===== src/rtl/neuron_loader_pkg.sv =====
// Shared types and defaults for the neuron layer loader.
package neuron_loader_pkg;

  typedef enum logic [1:0] {
    NL_IDLE,
    NL_LOAD,
    NL_FILL,
    NL_DONE
  } nl_state_e;

  localparam int unsigned DefaultDataW = 16;
  localparam int unsigned DefaultAddrW = 16;

  // Beat counter must hold 0..num_neurons.
  function automatic int unsigned cnt_width(input int unsigned num_neurons);
    return unsigned'($clog2(num_neurons + 1));
  endfunction

endpackage


===== src/rtl/neuron_layer_loader.sv =====
// Streams len words into a neuron layer as registered writes at base+cnt.
// Define NEURON_LOADER_ZERO_FILL_EN to zero-fill the remaining addresses on an early in_last.
module neuron_layer_loader
  import neuron_loader_pkg::*;
#(
  parameter int unsigned NUM_NEURONS = 2,
  parameter int unsigned DATA_W      = DefaultDataW,
  parameter int unsigned ADDR_W      = DefaultAddrW
) (
  input  logic              clk,
  input  logic              reset,
  input  logic              start,
  input  logic [ADDR_W-1:0] base_addr,
  input  logic [ADDR_W-1:0] len,
  input  logic              in_valid,
  output logic              in_ready,
  input  logic [DATA_W-1:0] in_data,
  input  logic              in_last,
  output logic              load_en,
  output logic [ADDR_W-1:0] load_address,
  output logic [DATA_W-1:0] load_value,
  output logic              busy,
  output logic              done,
  output logic              err
);

  localparam int unsigned CntW = cnt_width(NUM_NEURONS);

  nl_state_e         state_q, state_d;
  logic [ADDR_W-1:0] base_q, base_d;
  logic [CntW-1:0]   len_q, len_d;
  logic [CntW-1:0]   cnt_q, cnt_d;
  logic [CntW-1:0]   len_m1;
  logic              err_q, err_d;
  logic              load_en_q, load_en_d;
  logic [ADDR_W-1:0] load_address_q, load_address_d;
  logic [DATA_W-1:0] load_value_q, load_value_d;
  logic              busy_q, busy_d;
  logic              done_q, done_d;
  logic              beat;
  logic              final_beat;

  assign in_ready   = (state_q == NL_LOAD);
  assign beat       = in_valid & in_ready;
  assign len_m1     = len_q - CntW'(1);
  assign final_beat = (cnt_q == len_m1);

  always_comb begin
    state_d        = state_q;
    base_d         = base_q;
    len_d          = len_q;
    cnt_d          = cnt_q;
    err_d          = err_q;
    load_en_d      = 1'b0;
    load_address_d = load_address_q;
    load_value_d   = load_value_q;

    unique case (state_q)
      NL_IDLE: begin
        if (start) begin
          base_d = base_addr;
          cnt_d  = '0;
          err_d  = 1'b0;
          if (len == '0) begin
            len_d   = '0;
            state_d = NL_DONE;
          end else begin
            len_d   = (len > ADDR_W'(NUM_NEURONS)) ? CntW'(NUM_NEURONS) : CntW'(len);
            state_d = NL_LOAD;
          end
        end
      end

      NL_LOAD: begin
        if (beat) begin
          load_en_d      = 1'b1;
          load_address_d = base_q + ADDR_W'(cnt_q);
          load_value_d   = in_data;
          cnt_d          = cnt_q + CntW'(1);
          if (final_beat) begin
            err_d   = ~in_last;
            state_d = NL_DONE;
          end else if (in_last) begin
`ifdef NEURON_LOADER_ZERO_FILL_EN
            state_d = NL_FILL;
`else
            err_d   = 1'b1;
            state_d = NL_DONE;
`endif
          end
        end
      end

`ifdef NEURON_LOADER_ZERO_FILL_EN
      NL_FILL: begin
        load_en_d      = 1'b1;
        load_address_d = base_q + ADDR_W'(cnt_q);
        load_value_d   = '0;
        if (final_beat) begin
          state_d = NL_DONE;
        end else begin
          cnt_d = cnt_q + CntW'(1);
        end
      end
`endif

      NL_DONE: state_d = NL_IDLE;

      default: state_d = NL_IDLE;
    endcase

    busy_d = (state_d != NL_IDLE);
    // Pulse one cycle after DONE so the final write has already landed.
    done_d = (state_q == NL_DONE);
  end

  always_ff @(posedge clk or posedge reset) begin
    if (reset) begin
      state_q        <= NL_IDLE;
      base_q         <= '0;
      len_q          <= '0;
      cnt_q          <= '0;
      err_q          <= 1'b0;
      load_en_q      <= 1'b0;
      load_address_q <= '0;
      load_value_q   <= '0;
      busy_q         <= 1'b0;
      done_q         <= 1'b0;
    end else begin
      state_q        <= state_d;
      base_q         <= base_d;
      len_q          <= len_d;
      cnt_q          <= cnt_d;
      err_q          <= err_d;
      load_en_q      <= load_en_d;
      load_address_q <= load_address_d;
      load_value_q   <= load_value_d;
      busy_q         <= busy_d;
      done_q         <= done_d;
    end
  end

  assign load_en      = load_en_q;
  assign load_address = load_address_q;
  assign load_value   = load_value_q;
  assign busy         = busy_q;
  assign done         = done_q;
  assign err          = err_q;

endmodule


===== config.mk =====
export PLATFORM = ihp-sg13g2
export DESIGN_NAME = neuron_layer_loader
export DESIGN_NICKNAME = d
export VERILOG_FILES = /design/src/rtl/neuron_loader_pkg.sv /design/src/rtl/neuron_layer_loader.sv
export SDC_FILE = /design/constraint.sdc
export NUM_CORES = 1
export LEC_CHECK = 0
export ABC_AREA = 0
export ABC_CLOCK_PERIOD_IN_PS = 2150
export BUFFER_PORTS_ARGS = -buffer_cell sg13g2_buf_2
export CELL_PAD_IN_SITES_DETAIL_PLACEMENT = 0
export CELL_PAD_IN_SITES_GLOBAL_PLACEMENT = 1
export CORE_MARGIN = 24
export CORE_UTILIZATION = 44
export DETAILED_ROUTE_END_ITERATION = 12
export PLACE_DENSITY = 0.87
export SLEW_MARGIN = 10
export SYNTH_ARGS = -nofsm -noshare
export SYNTH_HDL_FRONTEND = slang
export SYNTH_SLANG_ARGS = --single-unit
export TNS_END_PERCENT = 20

===== constraint.sdc =====
create_clock -name clk -period 2.15 [get_ports clk]
set_input_delay 0.215 -clock clk [delete_from_list [all_inputs] [get_ports clk]]
set_output_delay 0.215 -clock clk [all_outputs]
set_load 0.01 [all_outputs]

After elaboration in Yosys (flattened, before gate mapping). Cells that the tools add are included.

Bits in registers: 58. Bits of input ports: 53. Logic and storage cells: 48.

Add/subtract/negate cells: 3. $lt $le $gt $ge: 1. Equal/unequal tests: 6. Multiplexer cells: 18. Bitwise logic cells: 2. Reductions and logical operators: 8.

Operators with widths (number): 2-bit 2-to-1 mux (9); 16-bit by 2-bit adder with 16-bit output (1); 16-bit by 2-bit > comparator with 1-bit output (second input constant) (1); 16-bit zero test (1); 2-bit case mux with 2 select lines (2); 1-bit 2-to-1 mux (6); 2-bit AND reduction (2); 4-bit AND reduction (1); 2-bit nonzero test (2); 3-bit by 1-bit != test with 1-bit output (second input constant) (1); 3-bit AND reduction (1); 2-bit by 1-bit adder with 2-bit output (second input constant) (1); 2-bit by 1-bit == test with 1-bit output (second input constant) (1); 2-bit == test (1); 2-bit == test (second input constant) (1); 2-bit zero test (1); 2-bit by 1-bit != test with 1-bit output (second input constant) (1); 2-bit != test (second input constant) (1); 1-bit case mux with 2 select lines (1); 2-bit by 1-bit subtractor with 2-bit output (second input constant) (1); 1-bit bitwise AND (1); 1-bit NOT (1).

Longest topological paths before layout.
Depth in word-level cells: 6. Mapped depth: 7. Gate-level depth less buffers: 4.

Worst setup path before layout. OpenSTA, ideal clock, no wires.

Path type: register to register. From: reg base_q[5]. To: reg load_address_q[15], in the netlist load_address[15]. Setup time: 121 ps. Data arrival time: 866 ps. Data required time: 2029 ps. Setup slack: 1163 ps. Cell stages (with the launch flop): 6. Buffers on the path: 1. Clock period less this slack: 987 ps. Cells stage by stage: dfrbpq_1 > and4_1 > buf_8 > nand4_1 > or4_1 > nand4_1.

Word-level cells in the longest chain between the ends: 1.

Ends and longest elaborated chain: from (decl) (line neuron_layer_loader.sv:30) `logic [ADDR_W-1:0] base_q, base_d;`; from (signal assigned) (line neuron_layer_loader.sv:131) `base_q <= base_d;`; 16-bit by 2-bit adder with 16-bit output (line neuron_layer_loader.sv:77) `load_address_d = base_q + ADDR_W'(cnt_q);`; to (signal assigned) (line neuron_layer_loader.sv:136) `load_address_q <= load_address_d;`; to (decl) (line neuron_layer_loader.sv:36) `logic [ADDR_W-1:0] load_address_q, load_address_d;`.

Every way passes these cells. A chain may end at the register's enable or synchronous reset.

==> flow_metrics.tcl <==
set metrics [dict create \
    status "finished, violations left" \
    violations "fanout limit" \
    die_area_um2 23700 \
    fin_area_um2 6200 \
    diodes 0 \
    path_clk_slew_ps 30 \
    yosys.area.top_type "dfrbpq_1" \
    numCtsBuffers 17 \
    cts_tree "built" \
    hpwl_um 7980 \
    yosysSeqAreaShare_pct 56.6 \
    wl_um 9920 \
    worstPathArrival_ps 1490 \
    clock_sinks 57 \
    tap_cells 0 \
    final_nets 436 \
    viasPerCell 5.62 \
    yosysTopAreaCellShare_pct 56.6 \
    cts-root-buf "buf_4" \
    drv_fanout 1 \
    critPathMaxStageDelay_ps 300 \
    slew_headroom_pct 87.4 \
    first_pass_iters 4 \
    tightestPinTransition_ps 315 \
    p_leak_nw 327 \
    grt_pass1_vias 2347 \
    endpoint_kind "register" \
    fin_skew_ps 2.85 \
    maxCapViolCount 0 \
    dieWidth_um 154 \
    synthFlopType "dfrbpq_1" \
    gr-usage-all-layers_pct 5.87 \
    grt_antenna_before_repair 0 \
    critPathMaxFanout 8 \
    place_inst 364 \
    yosys_warnings 1 \
    routedWlPerCell_um 25.6 \
    finalCritPeriodShare_pct 59.4 \
    power.switching_mw 1.07 \
    reg2reg_from "busy" \
    hold_viol 0 \
    die-height_um 154 \
    clk_latency_ps 330 \
    switching_share_pct 25.0 \
    cts_resized 0 \
    syn_avg_cell_area_um2 18.6 \
    via_count 2179 \
    path_cells "nand3b_1 > buf_2 > buf_1 > buf_1 > mux2_1" \
    power_frac_seq_pct 53.9 \
    hold_buffers 0 \
    drtIter0Drc 83 \
    cpMostUsedCell "buf_1" \
    pwr-share-comb_pct 25.7 \
    fp-row-count 27 \
    p_int_mw 3.21 \
    path_delay_family "buffers and inverters" \
    fmax_mhz 783 \
    maxSlewViolCount 0 \
    ir_worst_vdd_mv 6.59 \
    worstSetupStartpoint "busy" \
    slowest_stage "nand3b_1" \
    ant_nets 0 \
    area_growth_pct 25.5 \
    final_cells 388 \
    grt.overflow.total 0 \
    period_minus_slack_ps 1280 \
    crit_type "register to register" \
    core_area_um2 10800 \
    worstHoldStart "len[0]" \
    ys_types 29 \
    critPathRequiredTime_ps 2360 \
    route.metal3.wl_um 4720 \
    ios 90 \
    pwr_density_cell_nw_per_um2 690 \
    clockBufferDepth 2 \
    min_path_type "input pin to register" \
    placed_area_um2 5770 \
    synth_cells 265 \
    grt_first_pass_wirelength_um 15400 \
    cts_max_level 4 \
    portBuffers 89 \
    finish.utilization_pct 57.5 \
    metal4WireLength_um 56 \
    p_clk_share_pct 20.4 \
    routed.top_layer "Metal4" \
    synth.area.top_cells "dfrbpq_1 57%, mux2_1 8.1%, o21ai_1 5.9%, nand2_1 4.3%, or4_1 3.5%" \
    gp_routability_congestion 0.573 \
    worst-path-buf-inv 3 \
    p_total_mw 4.28 \
    final.setup.tns_ps 0 \
    grt_max_degree 17 \
    start_kind "register" \
    wl_metal2_um 5140 \
    setup_viol 0 \
    rsz0062_at_grt "no" \
    drc 0 \
    drive_gt1_share_pct 28.4 \
    syn-cell-area_um2 4940 \
    cts_setup_buffers 0 \
    start_util_pct 45.8 \
    syn_nets 318 \
    ys_ff_latch 57 \
]
metrics by stage:
stage	setup WS (ps)	hold slack, ps
floorplan	728	271
global placement	864	274
detailed placement	845	285
CTS	854	28.7
global route	748	15.6
finish	872	39.5
flip-flops by register name, indices dropped and copies added, names as in the netlist:
register / cells
base_q: 16
busy: 1
cnt_q: 2
done: 1
err: 1
len_q: 2
load_address: 16
load_en: 1
load_value: 16
state_q: 1
power by group through the flow:
stage	sequential, mW	clock (mW)	combinational [mW]
floorplan	2.33	0	0.652
global placement	2.31	0	1.09
detailed placement	2.32	0	1.11
CTS	2.31	0.888	1.12
global route	2.35	0.944	1.23
finish	2.30	0.872	1.10
worst paths after layout:
path	endpoint	slack, ps	cells after the start
max in group asynchronous	load_address[11]	1400	4
max	load_value[5]	870	5
max reg2reg	load_value[5]	870	5
min reg2reg	load_address[4]	290	2
min in group asynchronous	cnt_q[1]	210	2
min	state_q[1]	40	2
cell families (layout without fill, tap and decap cells):
kind of cell | after synthesis | count (layout) | share of synthesized area [%]
buf+inv | 32 | 155 | 5.15
flops | 57 | 57 | 56.6
compound gates | 45 | 45 | 8.71
simple gates | 102 | 102 | 19.4
xor+xnor | 7 | 7 | 2.06
mux | 22 | 22 | 8.09
cells in the mapped netlist, types with 4 or more instances:
| library cell | instances |
|---|---|
| dfrbpq_1 | 57 |
| o21ai_1 | 32 |
| nand2_1 | 29 |
| mux2_1 | 22 |
| inv_1 | 16 |
| nand3_1 | 14 |
| nor2_1 | 14 |
| or4_1 | 12 |
| buf_1 | 7 |
| a22oi_1 | 6 |
| and2_1 | 6 |
| buf_2 | 6 |
| nor2b_1 | 5 |
| a21oi_1 | 4 |
| nor3_1 | 4 |
| xnor2_1 | 4 |
layout by cell type (no fill, tap or decap), drive strengths merged:
master,count
a21o,3
a21oi,4
a22oi,6
and2,6
and3,3
and4,2
buf,132
dfrbpq,57
inv,23
mux2,22
nand2,29
nand2b,3
nand3,14
nand3b,2
nand4,3
nor2,14
nor2b,5
nor3,5
nor4,3
o21ai,32
or2,1
or4,12
xnor2,4
xor2,3
routing by layer:
metal / GRT usage, % / up-vias
Metal1: - / 1205
Metal2: 13.7 / 961
Metal3: 10.1 / 13
Metal4: 0 / 0
Metal5: 0 / -
final cells by class:
class	count	area [µm²]
clock buffers	17	392
clock inverters	7	38.1
fillers	579	4580
inverters	16	87.1
multi-input cells	176	1890
flip-flops and latches	57	2790
repair buffers	115	998
Note: power is estimated with default switching activity, not from simulation.
